This design was run with modified .lib files in place of the original ASAP7 PDK's. Gate delays, capacitances and power were changed (see the excerpt below), so these are not the results of the original ASAP7. The PDK's .lef, .gds and wire RC files are unchanged.

### src/rtl/seg_scan_display.sv
// Eight-digit common-anode hex scanner. New data is staged and committed only
// at frame boundaries, so a frame never mixes old and new digits.
module seg_scan_display #(
  parameter int CLK_DIV  = 100000,
  parameter int DIGITS   = 8,
  parameter bit BLANK_LZ = 1'b1
) (
  input  logic        Clk,
  input  logic        Reset,
  input  logic [31:0] Data_In,
  input  logic        Load,
  input  logic [7:0]  Dp_In,
  input  logic        Blank,
  output logic [7:0]  AN,
  output logic [7:0]  SEG,
  output logic        Pending,
  output logic        Frame_Done
);

  localparam int             CW      = $clog2(CLK_DIV);
  localparam logic [CW-1:0]  CNT_MAX = CW'(CLK_DIV - 1);
  localparam logic [2:0]     IDX_MAX = 3'(DIGITS - 1);

  // Active-low {g..a} pattern for one hex nibble.
  function automatic logic [6:0] hex_to_seg(input logic [3:0] nib);
    logic [6:0] pat;
    case (nib)
      4'h0: pat = 7'h40;
      4'h1: pat = 7'h79;
      4'h2: pat = 7'h24;
      4'h3: pat = 7'h30;
      4'h4: pat = 7'h19;
      4'h5: pat = 7'h12;
      4'h6: pat = 7'h02;
      4'h7: pat = 7'h78;
      4'h8: pat = 7'h00;
      4'h9: pat = 7'h10;
      4'hA: pat = 7'h08;
      4'hB: pat = 7'h03;
      4'hC: pat = 7'h46;
      4'hD: pat = 7'h21;
      4'hE: pat = 7'h06;
      4'hF: pat = 7'h0E;
      default: pat = 7'h7F;
    endcase
    return pat;
  endfunction

  logic [CW-1:0] cnt_r;
  logic [2:0]    idx_r;
  logic [31:0]   act_data_r;
  logic [7:0]    act_dp_r;
  logic [31:0]   pend_data_r;
  logic [7:0]    pend_dp_r;
  logic          pending_r;
  logic          frame_done_r;
  logic [7:0]    an_r;
  logic [7:0]    seg_r;

  logic          slot_end_s;
  logic          wrap_s;
  logic [3:0]    nib_s;
  logic          upper_zero_s;
  logic [7:0]    an_nxt_s;
  logic [7:0]    seg_nxt_s;

  // Slot/frame boundary detection and next output pattern from current state.
  always_comb begin
    slot_end_s   = (cnt_r == CNT_MAX);
    wrap_s       = slot_end_s && (idx_r == IDX_MAX);
    nib_s        = act_data_r[{idx_r, 2'b00} +: 4];
    // Digit idx is a leading zero when it and every higher nibble are zero.
    upper_zero_s = ((act_data_r >> {idx_r, 2'b00}) == 32'd0);
    if ((cnt_r == {CW{1'b0}}) || Blank ||
        (BLANK_LZ && (idx_r != 3'd0) && upper_zero_s)) begin
      an_nxt_s = 8'hFF;
    end else begin
      an_nxt_s = ~(8'd1 << idx_r);
    end
    seg_nxt_s = {~act_dp_r[idx_r], hex_to_seg(nib_s)};
  end

  // Prescaler and digit index.
  always_ff @(posedge Clk or negedge Reset) begin
    if (!Reset) begin
      cnt_r <= {CW{1'b0}};
      idx_r <= 3'd0;
    end else if (slot_end_s) begin
      cnt_r <= {CW{1'b0}};
      idx_r <= (idx_r == IDX_MAX) ? 3'd0 : idx_r + 3'd1;
    end else begin
      cnt_r <= cnt_r + CW'(1);
    end
  end

  // Pending stage and frame-boundary commit; a Load on the wrap edge bypasses staging.
  always_ff @(posedge Clk or negedge Reset) begin
    if (!Reset) begin
      act_data_r  <= 32'd0;
      act_dp_r    <= 8'd0;
      pend_data_r <= 32'd0;
      pend_dp_r   <= 8'd0;
      pending_r   <= 1'b0;
    end else if (wrap_s) begin
      pending_r <= 1'b0;
      if (Load) begin
        act_data_r <= Data_In;
        act_dp_r   <= Dp_In;
      end else if (pending_r) begin
        act_data_r <= pend_data_r;
        act_dp_r   <= pend_dp_r;
      end else begin
        act_data_r <= act_data_r;
        act_dp_r   <= act_dp_r;
      end
    end else if (Load) begin
      pend_data_r <= Data_In;
      pend_dp_r   <= Dp_In;
      pending_r   <= 1'b1;
    end else begin
      pending_r <= pending_r;
    end
  end

  // Registered display outputs and frame pulse.
  always_ff @(posedge Clk or negedge Reset) begin
    if (!Reset) begin
      an_r         <= 8'hFF;
      seg_r        <= 8'hFF;
      frame_done_r <= 1'b0;
    end else begin
      an_r         <= an_nxt_s;
      seg_r        <= seg_nxt_s;
      frame_done_r <= wrap_s;
    end
  end

  assign AN         = an_r;
  assign SEG        = seg_r;
  assign Pending    = pending_r;
  assign Frame_Done = frame_done_r;

endmodule

### config.mk
export PLATFORM = asap7
export DESIGN_NAME = seg_scan_display
export DESIGN_NICKNAME = d
export VERILOG_FILES = /design/src/rtl/seg_scan_display.sv
export SDC_FILE = /design/constraint.sdc
export NUM_CORES = 1
export LEC_CHECK = 0
export BUFFER_PORTS_ARGS = -buffer_cell BUFx2_ASAP7_75t_R
export CORE_AREA = 1.5 1.5 13 16.1
export CORNER = TC
export DETAILED_ROUTE_END_ITERATION = 10
export DIE_AREA = 0 0 14.5 17.6
export PLACE_DENSITY = 0.87
export SLEW_MARGIN = 20
export SYNTH_ARGS = -nofsm -noshare
export SYNTH_HDL_FRONTEND = slang
export SYNTH_SLANG_ARGS = --single-unit
export TC_NLDM_LIB_FILES = /design/modified/asap7sc7p5t_AO_RVT_TT_nldm_211120.lib /design/modified/asap7sc7p5t_INVBUF_RVT_TT_nldm_220122.lib /design/modified/asap7sc7p5t_OA_RVT_TT_nldm_211120.lib /design/modified/asap7sc7p5t_SIMPLE_RVT_TT_nldm_211120.lib /design/modified/asap7sc7p5t_SEQ_RVT_TT_nldm_220123.lib
### constraint.sdc
# times in ps, capacitances in fF
create_clock -name Clk -period 350 [get_ports Clk]
set_input_delay 70 -clock Clk [delete_from_list [all_inputs] [get_ports Clk]]
set_output_delay 70 -clock Clk [all_outputs]
set_load 5 [all_outputs]
### asap7_excerpts/config.mk
# Some lines of asap7/config.mk
# A value set with ?= is a default, which the design's own settings replace.
export DONT_USE_CELLS          = *x1p*_ASAP7* *xp*_ASAP7*
export DONT_USE_CELLS          += SDF* ICG*
export PLACE_DENSITY ?= 0.60
export MIN_ROUTING_LAYER       ?= M2
export MIN_CLK_ROUTING_LAYER   ?= M4
export MAX_ROUTING_LAYER       ?= M7
### asap7_excerpts/tech.lef
# Some lines of asap7/lef/asap7_tech_1x_201209.lef
LAYER M2
  TYPE ROUTING ;
  DIRECTION HORIZONTAL ;
  WIDTH 0.018 ;
  PITCH 0.045 0.036 ;
END M2
LAYER M3
  TYPE ROUTING ;
  DIRECTION VERTICAL ;
  PITCH 0.036 ;
  WIDTH 0.018 ;
END M3
LAYER M4
  TYPE ROUTING ;
  DIRECTION HORIZONTAL ;
  PITCH 0.048 ;
  WIDTH 0.024 ;
END M4
LAYER M5
  TYPE ROUTING ;
  DIRECTION VERTICAL ;
  PITCH 0.048 ;
  WIDTH 0.024 ;
END M5
LAYER M6
  TYPE ROUTING ;
  DIRECTION HORIZONTAL ;
  PITCH 0.064 ;
  WIDTH 0.032 ;
END M6
LAYER M7
  TYPE ROUTING ;
  DIRECTION VERTICAL ;
  PITCH 0.064 ;
  WIDTH 0.032 ;
  TYPE ROUTING ;
  DIRECTION VERTICAL ;
END M7
# Some lines of asap7/lef/asap7sc7p5t_28_R_1x_220121a.lef
SITE asap7sc7p5t
  CLASS CORE ;
  SIZE 0.054 BY 0.270 ;
END asap7sc7p5t
### asap7_excerpts/setRC.tcl
# Some lines of asap7/setRC.tcl
# kohm/um and fF/um, for estimates until the routed wires are extracted.
set_layer_rc -layer M2 -resistance 4.62311E-02 -capacitance 1.84542E-01
set_layer_rc -layer M3 -resistance 3.63251E-02 -capacitance 1.53955E-01
set_layer_rc -layer M4 -resistance 2.03083E-02 -capacitance 1.89434E-01
set_layer_rc -layer M5 -resistance 1.93005E-02 -capacitance 1.71593E-01
set_layer_rc -layer M6 -resistance 1.18619E-02 -capacitance 1.76146E-01
set_layer_rc -layer M7 -resistance 1.25311E-02 -capacitance 1.47030E-01
set_wire_rc -signal -resistance 3.23151E-02 -capacitance 1.73323E-01
set_wire_rc -clock -resistance 5.13971E-02 -capacitance 1.44549E-01
### asap7_excerpts/modified/cells.lib
/* modified .lib (not the original values) */
/* An excerpt, not the whole library; the values are the modified ones that the flow read. It holds,
   for a selection of cell families, the type with the most total area after synthesis of run 1.
   Some cells of the worst setup path after synthesis of run 1 are included. Delay tables are given
   for some arcs of that path, cut to the rows and columns near its slews and loads. Of an arc's
   conditions, only those that set its delay on the path are kept. The other tables are samples, cut
   to their first index points. All files have the units and conditions of the first. Everything
   else is left out. */
/* /design/modified/asap7sc7p5t_AO_RVT_TT_nldm_211120.lib (modified) */
library (asap7sc7p5t_AO_RVT_TT_nldm_211120) {
  delay_model : table_lookup;
  capacitive_load_unit (1,ff);
  leakage_power_unit : "1pW";
  time_unit : "1ps";
  voltage_unit : "1V";
  input_threshold_pct_fall : 50;
  input_threshold_pct_rise : 50;
  nom_voltage : 0.7;
  output_threshold_pct_fall : 50;
  output_threshold_pct_rise : 50;
  slew_lower_threshold_pct_fall : 10;
  slew_lower_threshold_pct_rise : 10;
  slew_upper_threshold_pct_fall : 90;
  slew_upper_threshold_pct_rise : 90;
  lu_table_template (delay_template_7x7_x1) {
    variable_1 : input_net_transition;
    variable_2 : total_output_net_capacitance;
  }
  power_lut_template (power_template_7x7_x1) {
    variable_1 : input_transition_time;
    variable_2 : total_output_net_capacitance;
  }
  cell (AO21x1_ASAP7_75t_R) {
    area : 0.08748;
    leakage_power () {
      value : 196.559;
    }
    pin (Y) {
      direction : output;
      function : "(A1 * A2) + (B)";
      timing () {
        related_pin : "B";
        timing_sense : positive_unate;
        timing_type : combinational;
        when : "(!A1 * A2)";
        cell_fall (delay_template_7x7_x1) {
          index_1 ("5, 10, 20");
          index_2 ("0.72, 1.44");
          values ( \
            "20.81, 23.8612", \
            "22.0584, 25.1099", \
            "24.6174, 27.6486" \
          );
        }
      }
      internal_power () {
        related_pin : "B";
        when : "(!A1 * !A2)";
        rise_power (power_template_7x7_x1) {
          index_1 ("5, 10, 20");
          index_2 ("0.72, 1.44, 2.88");
          values ( \
            "0.0737826, 0.076742, 0.0791648", \
            "0.0707458, 0.073538, 0.0760499", \
            "0.0677703, 0.0701236, 0.0732935" \
          );
        }
      }
    }
    pin (A1) {
      direction : input;
      capacitance : 0.411459;
    }
    pin (A2) {
      direction : input;
      capacitance : 0.421815;
    }
    pin (B) {
      direction : input;
      capacitance : 0.422345;
    }
  }
}
/* /design/modified/asap7sc7p5t_INVBUF_RVT_TT_nldm_220122.lib (modified) */
library (asap7sc7p5t_INVBUF_RVT_TT_nldm_211120) {
  lu_table_template (delay_template_7x7_x1) {
    variable_1 : input_net_transition;
    variable_2 : total_output_net_capacitance;
  }
  power_lut_template (power_template_7x7_x1) {
    variable_1 : input_transition_time;
    variable_2 : total_output_net_capacitance;
  }
  cell (BUFx2_ASAP7_75t_R) {
    area : 0.0729;
    leakage_power () {
      value : 169.168;
    }
    pin (Y) {
      direction : output;
      function : "A";
      timing () {
        related_pin : "A";
        timing_sense : positive_unate;
        timing_type : combinational;
        cell_fall (delay_template_7x7_x1) {
          index_1 ("5, 10, 20");
          index_2 ("1.44, 2.88");
          values ( \
            "11.4508, 13.341", \
            "12.4957, 14.3993", \
            "14.7773, 16.6278" \
          );
        }
      }
      internal_power () {
        related_pin : "A";
        rise_power (power_template_7x7_x1) {
          index_1 ("5, 10, 20");
          index_2 ("1.44, 2.88, 5.76");
          values ( \
            "0.158152, 0.165715, 0.172544", \
            "0.154835, 0.16177, 0.169504", \
            "0.147931, 0.152358, 0.157324" \
          );
        }
      }
    }
    pin (A) {
      direction : input;
      capacitance : 0.357967;
    }
  }
  cell (INVx1_ASAP7_75t_R) {
    area : 0.04374;
    leakage_power () {
      value : 93.109;
    }
    pin (Y) {
      direction : output;
      function : "!A";
      timing () {
        related_pin : "A";
        timing_sense : negative_unate;
        timing_type : combinational;
        cell_rise (delay_template_7x7_x1) {
          index_1 ("5, 10");
          index_2 ("0.72, 1.44, 2.88");
          values ( \
            "7.18344, 10.2349, 16.1985", \
            "9.04733, 12.0805, 18.0054" \
          );
        }
      }
    }
    pin (A) {
      direction : input;
      capacitance : 0.582732;
    }
  }
}
/* /design/modified/asap7sc7p5t_OA_RVT_TT_nldm_211120.lib (modified) */
library (asap7sc7p5t_OA_RVT_TT_nldm_211120) {
  lu_table_template (delay_template_7x7_x1) {
    variable_1 : input_net_transition;
    variable_2 : total_output_net_capacitance;
  }
  cell (OA211x2_ASAP7_75t_R) {
    area : 0.11664;
    pin (Y) {
      direction : output;
      function : "(A1 * B * C) + (A2 * B * C)";
      timing () {
        related_pin : "A2";
        timing_sense : positive_unate;
        timing_type : combinational;
        cell_fall (delay_template_7x7_x1) {
          index_1 ("10, 20, 40");
          index_2 ("1.44, 2.88");
          values ( \
            "25.323, 28.3711", \
            "27.561, 30.6057", \
            "32.6896, 35.6966" \
          );
        }
      }
    }
    pin (A1) {
      direction : input;
      capacitance : 0.331903;
    }
    pin (A2) {
      direction : input;
      capacitance : 0.351497;
    }
    pin (B) {
      direction : input;
      capacitance : 0.267792;
    }
    pin (C) {
      direction : input;
      capacitance : 0.275029;
    }
  }
  cell (OA21x2_ASAP7_75t_R) {
    area : 0.10206;
    leakage_power () {
      value : 151.149;
    }
    pin (Y) {
      direction : output;
      function : "(A1 * B) + (A2 * B)";
    }
    pin (A1) {
      direction : input;
      capacitance : 0.377185;
    }
    pin (A2) {
      direction : input;
      capacitance : 0.397726;
    }
    pin (B) {
      direction : input;
      capacitance : 0.389405;
    }
  }
}
/* /design/modified/asap7sc7p5t_SIMPLE_RVT_TT_nldm_211120.lib (modified) */
library (asap7sc7p5t_SIMPLE_RVT_TT_nldm_211120) {
  lu_table_template (delay_template_7x7_x1) {
    variable_1 : input_net_transition;
    variable_2 : total_output_net_capacitance;
  }
  cell (AND2x2_ASAP7_75t_R) {
    area : 0.08748;
    leakage_power () {
      value : 128.816;
    }
    pin (Y) {
      direction : output;
      function : "(A * B)";
      timing () {
        related_pin : "A";
        timing_sense : positive_unate;
        timing_type : combinational;
        cell_rise (delay_template_7x7_x1) {
          index_1 ("5, 10, 20");
          index_2 ("1.44, 2.88, 5.76");
          values ( \
            "14.3238, 16.9651, 21.5541", \
            "15.2166, 17.85, 22.4566", \
            "16.9183, 19.5471, 24.142" \
          );
        }
      }
    }
    pin (A) {
      direction : input;
      capacitance : 0.352828;
    }
    pin (B) {
      direction : input;
      capacitance : 0.384215;
    }
  }
  cell (MAJx2_ASAP7_75t_R) {
    area : 0.13122;
    leakage_power () {
      value : 208.439;
    }
    pin (Y) {
      direction : output;
      function : "(A * B) + (A * C) + (B * C)";
      timing () {
        related_pin : "A";
        timing_sense : positive_unate;
        timing_type : combinational;
        cell_rise (delay_template_7x7_x1) {
          index_1 ("5, 10");
          index_2 ("1.44, 2.88");
          values ( \
            "20.7162, 24.3922", \
            "22.1264, 25.7951" \
          );
        }
      }
    }
    pin (A) {
      direction : input;
      capacitance : 0.53188;
    }
    pin (B) {
      direction : input;
      capacitance : 1.00366;
    }
    pin (C) {
      direction : input;
      capacitance : 0.853519;
    }
  }
  cell (NAND2x1_ASAP7_75t_R) {
    area : 0.08748;
    leakage_power () {
      value : 98.5343;
    }
    pin (Y) {
      direction : output;
      function : "(!A) + (!B)";
      timing () {
        related_pin : "A";
        timing_sense : negative_unate;
        timing_type : combinational;
        cell_rise (delay_template_7x7_x1) {
          index_1 ("5, 10");
          index_2 ("0.72, 1.44, 2.88");
          values ( \
            "11.4148, 14.6754, 21.0351", \
            "13.3018, 16.6694, 23.0078" \
          );
        }
      }
    }
    pin (A) {
      direction : input;
      capacitance : 0.722834;
    }
    pin (B) {
      direction : input;
      capacitance : 0.722942;
    }
  }
  cell (NOR2x1_ASAP7_75t_R) {
    area : 0.08748;
    leakage_power () {
      value : 70.574;
    }
    pin (Y) {
      direction : output;
      function : "(!A * !B)";
      timing () {
        related_pin : "A";
        timing_sense : negative_unate;
        timing_type : combinational;
        cell_rise (delay_template_7x7_x1) {
          index_1 ("5, 10, 20");
          index_2 ("0.72, 1.44, 2.88");
          values ( \
            "6.7422, 8.78036, 12.7955", \
            "7.83449, 9.88874, 13.9248", \
            "9.56874, 11.8546, 15.9123" \
          );
        }
      }
    }
    pin (A) {
      direction : input;
      capacitance : 0.86117;
    }
    pin (B) {
      direction : input;
      capacitance : 0.874775;
    }
  }
  cell (OR3x1_ASAP7_75t_R) {
    area : 0.08748;
    leakage_power () {
      value : 174.852;
    }
    pin (Y) {
      direction : output;
      function : "(A) + (B) + (C)";
    }
    pin (A) {
      direction : input;
      capacitance : 0.561934;
    }
    pin (B) {
      direction : input;
      capacitance : 0.525409;
    }
    pin (C) {
      direction : input;
      capacitance : 0.525681;
    }
  }
  cell (OR4x1_ASAP7_75t_R) {
    area : 0.10206;
    pin (Y) {
      direction : output;
      function : "(A) + (B) + (C) + (D)";
      timing () {
        related_pin : "C";
        timing_sense : positive_unate;
        timing_type : combinational;
        cell_fall (delay_template_7x7_x1) {
          index_1 ("10, 20, 40");
          index_2 ("0.72, 1.44, 2.88");
          values ( \
            "36.2817, 40.2709, 46.7456", \
            "38.2628, 42.267, 48.7241", \
            "42.044, 46.0353, 52.4819" \
          );
        }
      }
    }
    pin (A) {
      direction : input;
      capacitance : 0.566366;
    }
    pin (B) {
      direction : input;
      capacitance : 0.524262;
    }
    pin (C) {
      direction : input;
      capacitance : 0.520388;
    }
    pin (D) {
      direction : input;
      capacitance : 0.53887;
    }
  }
  cell (TIEHIx1_ASAP7_75t_R) {
    area : 0.04374;
    leakage_power () {
      value : 1.42924;
    }
    pin (H) {
      direction : output;
      function : "1";
    }
  }
  cell (XOR2x2_ASAP7_75t_R) {
    area : 0.16038;
    leakage_power () {
      value : 325.441;
    }
    pin (Y) {
      direction : output;
      function : "(A * !B) + (!A * B)";
      timing () {
        related_pin : "A";
        timing_sense : positive_unate;
        timing_type : combinational;
        when : "!B";
        cell_rise (delay_template_7x7_x1) {
          index_1 ("5, 10");
          index_2 ("1.44, 2.88, 5.76");
          values ( \
            "22.6214, 26.4579, 33.033", \
            "23.806, 27.6399, 34.2149" \
          );
        }
      }
    }
    pin (A) {
      direction : input;
      capacitance : 0.672211;
    }
    pin (B) {
      direction : input;
      capacitance : 0.709583;
    }
  }
}
/* /design/modified/asap7sc7p5t_SEQ_RVT_TT_nldm_220123.lib (modified) */
library (asap7sc7p5t_SEQ_RVT_TT_nldm_220123) {
  lu_table_template (delay_template_7x7) {
    variable_1 : input_net_transition;
    variable_2 : total_output_net_capacitance;
  }
  power_lut_template (passive_power_template_7x1) {
    variable_1 : input_transition_time;
  }
  cell (DFFASRHQNx1_ASAP7_75t_R) {
    area : 0.37908;
    leakage_power () {
      value : 326.067;
    }
    pin (QN) {
      direction : output;
      function : "IQN";
      timing () {
        related_pin : "CLK";
        timing_sense : non_unate;
        timing_type : rising_edge;
        cell_fall (delay_template_7x7) {
          index_1 ("5, 10");
          index_2 ("1.44, 2.88, 5.76");
          values ( \
            "34.8798, 40.3297, 48.3872", \
            "35.9147, 41.3672, 49.4247" \
          );
        }
      }
    }
    pin (CLK) {
      direction : input;
      capacitance : 0.407351;
      internal_power () {
        when : "(!D * !RESETN * !SETN * !QN)";
        rise_power (passive_power_template_7x1) {
          index_1 ("5, 10, 20");
          values ( \
            "0.245653, 0.242979, 0.23849" \
          );
        }
      }
    }
    pin (D) {
      direction : input;
      capacitance : 0.494278;
    }
    pin (RESETN) {
      direction : input;
      capacitance : 0.651015;
    }
    pin (SETN) {
      direction : input;
      capacitance : 0.949916;
    }
    ff (IQN,IQNN) {
      clear : "!SETN";
      clocked_on : "CLK";
      next_state : "!D";
      preset : "!RESETN";
    }
  }
}
# results with the modified .lib
The excerpt's cells in the synthesized netlist of run 1
{"lib_cell": "DFFASRHQNx1", "count": 118, "total_area_um2": 44.731}
{"lib_cell": "AO21x1", "count": 113, "total_area_um2": 9.885}
{"lib_cell": "BUFx2", "count": 133, "total_area_um2": 9.696}
{"lib_cell": "NOR2x1", "count": 80, "total_area_um2": 6.998}
{"lib_cell": "OA21x2", "count": 50, "total_area_um2": 5.103}
{"lib_cell": "NAND2x1", "count": 53, "total_area_um2": 4.636}
{"lib_cell": "AND2x2", "count": 36, "total_area_um2": 3.149}
{"lib_cell": "XOR2x2", "count": 10, "total_area_um2": 1.604}
{"lib_cell": "INVx1", "count": 28, "total_area_um2": 1.225}
{"lib_cell": "OR3x1", "count": 14, "total_area_um2": 1.225}
{"lib_cell": "OA211x2", "count": 7, "total_area_um2": 0.816}
{"lib_cell": "OR4x1", "count": 7, "total_area_um2": 0.714}
{"lib_cell": "MAJx2", "count": 1, "total_area_um2": 0.131}
{"lib_cell": "TIEHIx1", "count": 1, "total_area_um2": 0.044}
{"lib_cell": "types not in the excerpt (14)", "count": 63, "total_area_um2": 7.421}
{"lib_cell": "all cells", "count": 714, "total_area_um2": 97.380}

Worst setup path after synthesis of run 1, arc by arc
Ideal clock, no wire load.
{"block": "synth_launch", "kind": "reg2reg", "launch_clk_at_ps": 0.0}
{"lib_cell": "DFFASRHQNx1", "pins": "CLK->QN", "edge_in_out": "rise->fall", "input_slew_ps": 0.0, "load_fF": 3.25, "arc_delay_ps": 40.3, "t_out_ps": 40.3}
{"lib_cell": "OR5x1", "pins": "E->Y", "edge_in_out": "fall->fall", "input_slew_ps": 24.3, "load_fF": 3.40, "arc_delay_ps": 61.8, "t_out_ps": 102.1}
{"lib_cell": "OR4x1", "pins": "C->Y", "edge_in_out": "fall->fall", "input_slew_ps": 34.2, "load_fF": 2.85, "arc_delay_ps": 51.2, "t_out_ps": 153.4}
{"lib_cell": "OR4x1", "pins": "D->Y", "edge_in_out": "fall->fall", "input_slew_ps": 28.0, "load_fF": 1.20, "arc_delay_ps": 42.7, "t_out_ps": 196.1}
{"lib_cell": "OR2x2", "pins": "B->Y", "edge_in_out": "fall->fall", "input_slew_ps": 17.1, "load_fF": 1.93, "arc_delay_ps": 27.0, "t_out_ps": 223.1}
{"lib_cell": "OA211x2", "pins": "A2->Y", "edge_in_out": "fall->fall", "input_slew_ps": 12.6, "load_fF": 0.42, "arc_delay_ps": 23.8, "t_out_ps": 246.9}
{"lib_cell": "AO21x1", "pins": "B->Y", "edge_in_out": "fall->fall", "input_slew_ps": 9.3, "load_fF": 0.36, "arc_delay_ps": 20.4, "t_out_ps": 267.2}
{"lib_cell": "BUFx2", "pins": "A->Y", "edge_in_out": "fall->fall", "input_slew_ps": 7.7, "load_fF": 0.49, "arc_delay_ps": 10.8, "t_out_ps": 278.0}
{"block": "synth_capture", "t_arrival_ps": 278.0, "t_required_ps": 345.7, "slack_ps": 67.7}

# results with the modified .lib
==> out/metrics.yaml, run 1 <==
layout:
  drive_gt1_share_pct: 27.3
  multiInputGateArea_sq_um: 41.7
  fillers: 778
  final_cell_area_sq_um: 106
  area_delta_synth_final_pct: 9.36
  seq_area_sq_um: 44.7
  num-nets-final: 832
  antenna_cells: 0
critical_path:
  startpoint_type: "flip-flop"
  cp_cell_sequence: "OR5x1 -> OR5x1 -> OR3x1 -> BUFx6f -> NAND2x1 -> OA21x2"
  cpMostUsedCell: "OR5x1"
  cp.required_ps: 381
  cp.buffers_inverters: 1
  critPathTopFamily: "simple AND/OR/NAND/NOR gates"
  crit_type: "reg2reg"
  cp_slowest_stage_delay_ps: 66
  slowest_stage: "OR5x1"
  worstPathArrival_ps: 353
  critical_path.max_fanout: 80
  worstSetupEndpointType: "flip-flop"
sta:
  fmax_mhz: 3100
  setup_viol: 0
  period_minus_slack_ps: 323
  fin_tns_setup_ps: 0
  post-route-period-util_pct: 92.2
  slew_headroom_pct: 55.6
  holdWs_ps: 36.2
  finalClockSkew_ps: 4.14
  max_slew.worst_pin.slew_ps: 142
  timing_hold_violations_final: 0
  slew_viol_final: 0
  rsz0062_at_grt: "no"
drt:
  m2_length_microns: 529
  routed-wl-m3_microns: 889
  num_vias: 6114
  first_pass_iters: 4
  drtIter0Drc: 183
  drc: 0
  routed_via_density: 6.74
  ant_nets: 0
  wirelength_microns: 1640
  m4_length_microns: 170
  wl_per_cell_microns: 1.81
logic_synthesis:
  avgSynthCellArea_sq_um: 0.136
  ys_seq_area_share_pct: 45.9
  ys_types: 28
  postSynthCellCount: 714
  synth_seq_cells: 118
  synth-compound-area-share_pct: 19.8
  synthXorXnorAreaFrac_pct: 2.14
  netlist_area_sq_um: 97.4
  synth_comb_area_leader: "simple AND/OR/NAND/NOR gates"
  yosysWarningCount: 2
  yosys.area_share.simple_pct: 20.7
  synth_adder_area_share_pct: 0.135
min_path:
  worstHoldPathType: "reg2reg"
clock_tree:
  path_clk_slew_ps: 7
  cts.repair.resized: 0
  clkSinkCount: 118
  ctsRootBufferMaster: "BUFx4"
  cts-htree-levels: 4
  post-cts-setup-buffer-count: 0
  cts_tree: "built"
  clockBufferDepth: 2
  clk_latency_ps: 44
  cts_made_buffers: 17
  hold_buffers: 0
run:
  max_cap_viol_count: 0
die:
  start_util_pct: 59.4
  dieArea_sq_um: 255
  die_y_microns: 17.6
  die_w_microns: 14.5
  core_sq_um: 164
  io_pins: 62
  num_rows: 53
placement:
  dpl.hpwl_microns: 1190
  place.gp.congestion: 0.563
  placed_area_sq_um: 102
  portBuffers: 61
grt:
  grt_pass1_vias: 5855
  grtUsageTotal_pct: 8.09
  grt_pass1_wl_microns: 2720
  overflow: 0
  grt_max_degree: 81
pwr:
  leakage_nw: 87.4
  ir_drop_v: 0.00307
  power_density_nw_per_um2: 7430
status:
  outcome: "finished clean"
-- cell type report --
| cell class | count | share of cell area, % |
|---|---|---|
| clock inverters | 10 | 0.616 |
| tie cells | 118 | 4.85 |
| inverters | 28 | 1.15 |
| well taps | 106 | 2.90 |
| clock buffers | 22 | 3.79 |
| flip-flops and latches | 118 | 42.0 |
| repair buffers | 71 | 5.54 |
| multi-input cells | 434 | 39.1 |
-- final timing paths --
check	startpoint	slack [ps]	cells past startpoint	end
worst max-delay path	cnt_r[0]	27	6	act_data_r[21]
worst max register to register	cnt_r[0]	27	6	act_data_r[21]
max in group asynchronous	Reset	255	2	AN[0]
min in group asynchronous	Reset	40	2	pend_data_r[11]
worst min register to register	cnt_r[0]	36	0	cnt_r[0]
worst min-delay path	cnt_r[0]	36	0	cnt_r[0]
-- synth_stat cells (all sizes together) --
master / number / share of area [%]
AOI211: 1 / 0.18
OAI21: 7 / 0.84
OA21: 50 / 5.2
OA22: 2 / 0.30
BUF: 133 / 10
AO22: 4 / 0.54
OA211: 7 / 0.84
INV: 28 / 1.3
DFFASRHQN: 118 / 46
AOI21: 1 / 0.12
OR5: 3 / 0.36
MAJ: 1 / 0.13
AND5: 7 / 0.84
AND4: 9 / 0.94
AO21: 113 / 10
NAND3: 1 / 0.16
OR4: 7 / 0.73
NOR2: 80 / 7.2
NAND2: 53 / 4.8
AND2: 36 / 3.2
AO32: 2 / 0.24
OR2: 7 / 0.63
AOI22: 9 / 1.3
XOR2: 10 / 1.6
TIEHI: 1 / 0.045
XNOR2: 3 / 0.49
OR3: 14 / 1.3
AND3: 7 / 0.63
-- cell usage in the layout, fill, tap and decap left out, types with 9 or more instances in the layout --
cell type / netlist / routed
TIEHIx1: 1 / 118
NOR2x1: 80 / 80
OA21x2: 50 / 50
BUFx10: 0 / 18
AO21x1: 113 / 113
AND4x1: 9 / 9
AND2x2: 36 / 36
XOR2x2: 10 / 10
OR3x1: 14 / 14
NAND2x1: 53 / 53
BUFx6f: 0 / 10
BUFx2: 133 / 61
AOI22x1: 9 / 9
INVx1: 28 / 28
DFFASRHQNx1: 118 / 118
-- worst reg2reg max path, delay by kind of cell, from the launching register on --
kind / cells / stage delay [ps]
AOI/OAI and AO/OA: 1 / 20
buffers and inverters: 1 / 16
and+or+nand+nor: 4 / 232
DFF: 1 / 43
-- routing by layer --
layer  vias to the layer above  part of all wire (%)  GRT usage, %
M5                           0                   3.2          2.57
M6                           0                     0             0
M1                        2329                     -             -
M4                          53                    10          2.67
M7                           -                     0             0
M3                         387                    54          17.7
M2                        3345                    32          16.3
-- flip-flops by register name, summed over array words and instances, names as in the netlist --
name,flops
AN,8
Frame_Done,1
Pending,1
SEG,8
act_data_r,32
act_dp_r,8
cnt_r,17
idx_r,3
pend_data_r,32
pend_dp_r,8
-- cells by family (layout without fill, tap and decap cells) --
family / count (synthesis) / after routing
DFF: 118 / 118
AOI/OAI and AO/OA: 196 / 196
and+or+nand+nor: 224 / 224
xor gates and xnor gates: 13 / 13
other: 1 / 118
buffers and inverters: 161 / 131
adders and majority gates: 1 / 1
-- report_power, final --
part | switching (W) | leakage (nW) | internal [W]
Combinational | 0.0000578 | 55.2 | 0.0000477
Clock | 0.000140 | 8.54 | 0.000218
Sequential | 0.0000178 | 23.6 | 0.000310
Total | 0.000215 | 87.4 | 0.000576
-- per-stage QoR --
stage	utilization (%)	worst slack [ps]	power (W)	instances
2_1_floorplan	-	67.7	0.000427	831
3_3_place_gp	62.1	63.8	0.000432	875
3_5_place_dp	62.1	57.5	0.000435	875
4_1_cts	65.0	56.8	0.000793	907
5_1_grt	65.0	29.6	0.000815	907
6_report	65.0	27.4	0.000791	907
No activity file was read; power rests on OpenSTA's default activity.
==> run 2, diff against run 1 <==
--- a/config.mk
+++ b/config.mk
@@ -5,11 +5,11 @@
 export SDC_FILE = /design/constraint.sdc
 export NUM_CORES = 1
 export LEC_CHECK = 0
-export BUFFER_PORTS_ARGS = -buffer_cell BUFx2_ASAP7_75t_R
-export CORE_AREA = 1.5 1.5 13 16.1
+export BUFFER_PORTS_ARGS = -buffer_cell BUFx4_ASAP7_75t_R
+export CORE_AREA = 1.5 1.5 14.4 14.6
 export CORNER = TC
 export DETAILED_ROUTE_END_ITERATION = 10
-export DIE_AREA = 0 0 14.5 17.6
+export DIE_AREA = 0 0 15.9 16.1
 export PLACE_DENSITY = 0.87
 export SLEW_MARGIN = 20
 export SYNTH_ARGS = -nofsm -noshare
# results with the modified .lib
==> out/metrics.yaml, run 2 (synthesis results as in run 1) <==
die:
  io_pins: 62  # unchanged
  die_y_microns: 16.1  # was 17.6 microns
  start_util_pct: 58.5  # was 59.4%
  dieArea_sq_um: 256  # was 255 sq um
  num_rows: 48  # was 53
  die_w_microns: 15.9  # was 14.5 microns
  core_sq_um: 167  # was 164 sq um
sta:
  slew_headroom_pct: 51.9  # was 55.6%
  max_slew.worst_pin.slew_ps: 154  # was 142 ps
  fin_tns_setup_ps: 0  # unchanged
  fmax_mhz: 3300  # was 3100 MHz
  period_minus_slack_ps: 303  # was 323 ps
  rsz0062_at_grt: "no"  # unchanged
  post-route-period-util_pct: 86.6  # was 92.2%
  timing_hold_violations_final: 0  # unchanged
  finalClockSkew_ps: 3.59  # was 4.14 ps
  slew_viol_final: 0  # unchanged
  setup_viol: 0  # unchanged
min_path:
  worstHoldPathType: "reg2reg"  # unchanged
critical_path:
  cpMostUsedCell: "OR5x1"  # unchanged
  cp.buffers_inverters: 1  # unchanged
  critical_path.max_fanout: 56  # was 80
  crit_type: "reg2reg"  # unchanged
  cp.required_ps: 381  # about the same
  startpoint_type: "flip-flop"  # unchanged
  worstPathArrival_ps: 334  # was 353 ps
  slowest_stage: "OR5x1"  # unchanged
  critPathTopFamily: "simple AND/OR/NAND/NOR gates"  # unchanged
  cp_slowest_stage_delay_ps: 64  # was 66 ps
  worstSetupEndpointType: "flip-flop"  # unchanged
  cp_cell_sequence: "OR5x1 -> OR5x1 -> OR3x1 -> BUFx6f -> NAND2x1 -> OA21x2"  # unchanged
placement:
  place.gp.congestion: 0.547  # was 0.563
  portBuffers: 61  # unchanged
  placed_area_sq_um: 103  # was 102 sq um
  dpl.hpwl_microns: 1130  # was 1190 microns
clock_tree:
  path_clk_slew_ps: 8  # was 7 ps
  cts-htree-levels: 4  # unchanged
  cts_tree: "built"  # unchanged
  clockBufferDepth: 2  # unchanged
  hold_buffers: 0  # unchanged
  ctsRootBufferMaster: "BUFx4"  # unchanged
  clk_latency_ps: 44  # about the same
  post-cts-setup-buffer-count: 0  # unchanged
  clkSinkCount: 118  # unchanged
  cts.repair.resized: 0  # unchanged
  cts_made_buffers: 17  # unchanged
pwr:
  power.total_w: 0.000789  # was 0.000791 W
  leakage_nw: 92.3  # was 87.4 nW
  ir_drop_v: 0.00291  # was 0.00307 V
  power_density_nw_per_um2: 7310  # was 7430 nW/um^2
layout:
  antenna_cells: 0  # unchanged
  num-nets-final: 831  # was 832
  top_regs: "act_data_r: 32 flops, pend_data_r: 32 flops, cnt_r: 17 flops"  # unchanged
  final_cell_area_sq_um: 108  # was 106 sq um
  utilization_pct: 64.8  # was 65.0%
  area_delta_synth_final_pct: 10.8  # was 9.36%
  layout_common_cells: "DFFASRHQNx1 (118), TIEHIx1 (118), AO21x1 (113)"  # unchanged
  drive_gt1_share_pct: 27.2  # was 27.3%
drt:
  m2_length_microns: 561  # was 529 microns
  num_vias: 6051  # was 6114
  drc: 0  # unchanged
  wl_per_cell_microns: 1.75  # was 1.81 microns
  routed_via_density: 6.76  # was 6.74
  ant_nets: 0  # unchanged
  routed-wl-m3_microns: 776  # was 889 microns
  m4_length_microns: 175  # was 170 microns
  first_pass_iters: 4  # unchanged
  wirelength_microns: 1570  # was 1640 microns
  drtIter0Drc: 125  # was 183
grt:
  grt_pass1_wl_microns: 2620  # was 2720 microns
  grt_max_degree: 119  # was 81
  grt_pass1_vias: 5560  # was 5855
  grtUsageTotal_pct: 7.70  # was 8.09%
  overflow: 0  # unchanged
status:
  outcome: "finished clean"  # unchanged
run:
  max_cap_viol_count: 0  # unchanged
==> run 2: changes by cell type in the layout (fill, tap and decap cells not counted), sizes merged <==
cell  delta
INV      +3
BUF      -5
==> run 2: area by class of cell <==
cell class,instances,area (sq um)
clock inverter,13,0.991
timing repair buffer,70,7.71
clock buffer,18,3.57
multi-input combinational,434,41.7
inverter,28,1.22
sequential,118,44.7
tie,118,5.16
fill,807,58.7
tap,96,2.80
==> run 2: routing by layer <==
metal,vias up,track usage (%),part of all wire [%]
M6,0,0,0
M3,387,14.7,49
M7,-,0,0
M2,3277,17.7,36
M5,0,2.72,3.4
M4,61,2.85,11
M1,2326,-,-
==> run 2: path summary, 6_finish.rpt <==
path                               start             end  slack, ps  cells after the start
worst max register to register  cnt_r[0]  act_data_r[17]         47                      6
worst min-delay path            cnt_r[0]        cnt_r[0]         36                      0
worst max-delay path            cnt_r[0]  act_data_r[17]         47                      6
max in group asynchronous          Reset  act_data_r[18]        233                      2
min in group asynchronous          Reset       cnt_r[14]         39                      1
worst min register to register  cnt_r[0]        cnt_r[0]         36                      0
==> run 2: worst register-to-register path, stage by stage (launching register included) <==
cell and delay, ps:
DFFASRHQNx1 43, OR5x1 65, OR5x1 56, OR3x1 43, BUFx6f 19, NAND2x1 47, OA21x2 19
==> run 2: where the power goes <==
part	switching, W	internal, W	total [W]
Combinational	0.0000572	0.0000536	0.000111
Sequential	0.0000176	0.000310	0.000327
Clock	0.000151	0.000200	0.000351
Total	0.000225	0.000563	0.000789
==> run 2: metrics by stage <==
stage	setup slack, ps	hold WS [ps]	std cells
6_report	46.8	36.5	895
4_1_cts	57.3	36.2	894
3_5_place_dp	59.1	35.8	863
2_1_floorplan	67.7	34.0	831
5_1_grt	50.2	36.8	895
3_3_place_gp	63.1	34.8	863
==> run 3, diff against run 2 <==
--- a/config.mk
+++ b/config.mk
@@ -6,11 +6,13 @@
 export NUM_CORES = 1
 export LEC_CHECK = 0
 export BUFFER_PORTS_ARGS = -buffer_cell BUFx4_ASAP7_75t_R
-export CORE_AREA = 1.5 1.5 14.4 14.6
+export CELL_PAD_IN_SITES_DETAIL_PLACEMENT = 0
+export CELL_PAD_IN_SITES_GLOBAL_PLACEMENT = 1
+export CORE_AREA = 1.5 1.5 15.7 15.9
 export CORNER = TC
 export DETAILED_ROUTE_END_ITERATION = 10
-export DIE_AREA = 0 0 15.9 16.1
-export PLACE_DENSITY = 0.87
+export DIE_AREA = 0 0 17.2 17.4
+export PLACE_DENSITY = 0.88
 export SLEW_MARGIN = 20
 export SYNTH_ARGS = -nofsm -noshare
 export SYNTH_HDL_FRONTEND = slang
# results with the modified .lib
==> out/metrics.yaml, run 3 (synthesis results as in run 1) <==
pwr:
  swShare_pct: 28.2  # was 28.6%
  power_density_nw_per_um2: 7440  # was 7310 nW/um^2
  internal_power_w: 0.000577  # was 0.000563 W
  power_frac_seq_pct: 40.7  # was 41.5%
  ir_drop_v: 0.00227  # was 0.00291 V
  p_clk_share_pct: 45.5  # was 44.5%
  p_sw_w: 0.000227  # was 0.000225 W
  leakage_nw: 92.1  # was 92.3 nW
  power.total_w: 0.000804  # was 0.000789 W
  p_comb_share_pct: 13.8  # was 14.1%
grt:
  grt_pass1_vias: 5666  # was 5560
  grtUsageTotal_pct: 6.83  # was 7.70%
  overflow: 0  # unchanged
  grt_max_degree: 94  # was 119
  grt_pass1_wl_microns: 2730  # was 2620 microns
drt:
  first_pass_iters: 4  # unchanged
  wirelength_microns: 1660  # was 1570 microns
  routed_via_density: 6.75  # was 6.76
  wl_per_cell_microns: 1.83  # was 1.75 microns
  drc: 0  # unchanged
  num_vias: 6104  # was 6051
  drtIter0Drc: 203  # was 125
  ant_nets: 0  # unchanged
clock_tree:
  cts_made_buffers: 17  # unchanged
  ctsRootBufferMaster: "BUFx4"  # unchanged
  clockBufferDepth: 2  # unchanged
  cts-htree-levels: 4  # unchanged
  post-cts-setup-buffer-count: 0  # unchanged
  cts_tree: "built"  # unchanged
  clkSinkCount: 118  # unchanged
  path_clk_slew_ps: 8  # about the same
  cts.repair.resized: 0  # unchanged
  hold_buffers: 0  # unchanged
  clk_latency_ps: 44  # about the same
sta:
  fin_tns_setup_ps: 0  # unchanged
  period_minus_slack_ps: 305  # was 303 ps
  holdWs_ps: 36.2  # was 36.5 ps
  post-route-period-util_pct: 87.0  # was 86.6%
  rsz0062_at_grt: "no"  # unchanged
  finalClockSkew_ps: 3.70  # was 3.59 ps
  max_slew.worst_pin.slew_ps: 218  # was 154 ps
  setup_viol: 0  # unchanged
  slew_viol_final: 0  # unchanged
  timing_hold_violations_final: 0  # unchanged
  fmax_mhz: 3280  # was 3300 MHz
  slew_headroom_pct: 32.0  # was 51.9%
critical_path:
  cp_slowest_stage_delay_ps: 67  # was 64 ps
  cp_cell_sequence: "OR5x1 -> OR5x1 -> OR3x1 -> BUFx6f -> NAND2x1 -> OA21x2"  # unchanged
  crit_type: "reg2reg"  # unchanged
  cpMostUsedCell: "OR5x1"  # unchanged
  worst_r2r_startpoint: "cnt_r[0]"  # unchanged
  rrSetupSlack_ps: 45  # was 47 ps
  critical_path.max_fanout: 80  # was 56
  worstPathArrival_ps: 335  # was 334 ps
  timing.rr.end: "act_data_r[17]"  # unchanged
  startpoint_type: "flip-flop"  # unchanged
  startpoint: "cnt_r[0]"  # unchanged
  worstSetupEndpointType: "flip-flop"  # unchanged
  ff2ff_path_depth: 6  # unchanged
  crit_path_end: "act_data_r[17]"  # unchanged
  slowest_stage: "OR5x1"  # unchanged
  cp.required_ps: 380  # was 381 ps
die:
  core_sq_um: 199  # was 167 sq um
  num_rows: 52  # was 48
  die_w_microns: 17.2  # was 15.9 microns
  dieArea_sq_um: 299  # was 256 sq um
  io_pins: 62  # unchanged
  die_y_microns: 17.4  # was 16.1 microns
  start_util_pct: 49.0  # was 58.5%
layout:
  utilization_pct: 54.4  # was 64.8%
  antenna_cells: 0  # unchanged
  num-nets-final: 831  # unchanged
  area_delta_synth_final_pct: 11.1  # was 10.8%
  layoutNonFillerInstCount: 904  # was 895
  drive_gt1_share_pct: 27.3  # was 27.2%
  layout_common_cells: "DFFASRHQNx1 (118), TIEHIx1 (118), AO21x1 (113)"  # unchanged
  fillers: 1004  # was 807
  top_regs: "act_data_r: 32 flops, pend_data_r: 32 flops, cnt_r: 17 flops"  # unchanged
  multiInputGateArea_sq_um: 41.7  # unchanged
  seq_area_sq_um: 44.7  # unchanged
status:
  outcome: "finished clean"  # unchanged
run:
  max_cap_viol_count: 0  # unchanged
placement:
  portBuffers: 61  # unchanged
  dpl.hpwl_microns: 1170  # was 1130 microns
  place.gp.congestion: 0.586  # was 0.547
  dpl.cell_count: 872  # was 863
min_path:
  worstHoldPathType: "reg2reg"  # unchanged
==> run 3: power groups by stage <==
stage               clock (W)  sequential (W)  combinational, W
finish               0.000366        0.000327          0.000111
global route         0.000384        0.000328          0.000118
CTS                  0.000371        0.000327          0.000111
detailed placement          0        0.000331          0.000110
global placement            0        0.000330          0.000109
floorplan                   0        0.000328         0.0000995
==> run 3: worst max-delay path: cells and delay by family, from the launching register on <==
family | cells | cell delay [ps]
compound gates | 1 | 19
buf+inv | 1 | 19
flops | 1 | 44
simple gates | 4 | 183
==> run 3: per-layer routing <==
metal | global-route usage (%) | vias to the layer above | wire, microns
M1 | - | 2327 | -
M2 | 15.8 | 3386 | 655
M3 | 13.1 | 335 | 814
M4 | 2.60 | 56 | 140
M5 | 2.01 | 0 | 47
M6 | 0 | 0 | 0
M7 | 0 | - | 0
==> run 3: worst min-delay path by stage <==
stage / startpoint / cells after the start / slack, ps / end
2_1_floorplan: cnt_r[0] / 0 / 34 / cnt_r[0]
3_3_place_gp: cnt_r[0] / 0 / 35 / cnt_r[0]
3_5_place_dp: cnt_r[0] / 0 / 36 / cnt_r[0]
4_1_cts: cnt_r[0] / 0 / 36 / cnt_r[0]
5_1_grt: cnt_r[0] / 0 / 37 / cnt_r[0]
6_report: cnt_r[0] / 0 / 36 / cnt_r[0]
==> run 3: final cells by class <==
| class | instances | area share [%] |
|---|---|---|
| inverters | 28 | 1.13 |
| repair buffers | 70 | 6.97 |
| tie cells | 118 | 4.77 |
| flip-flops and latches | 118 | 41.4 |
| well taps | 104 | 2.80 |
| clock inverters | 12 | 0.849 |
| multi-input cells | 434 | 38.5 |
| clock buffers | 20 | 3.57 |
==> run 3: metrics by stage <==
step                area, sq um  setup WS (ps)
floorplan                   102           67.7
global placement            103           62.2
detailed placement          103           59.7
CTS                         108           55.3
global route                108           43.9
finish                      108           45.5
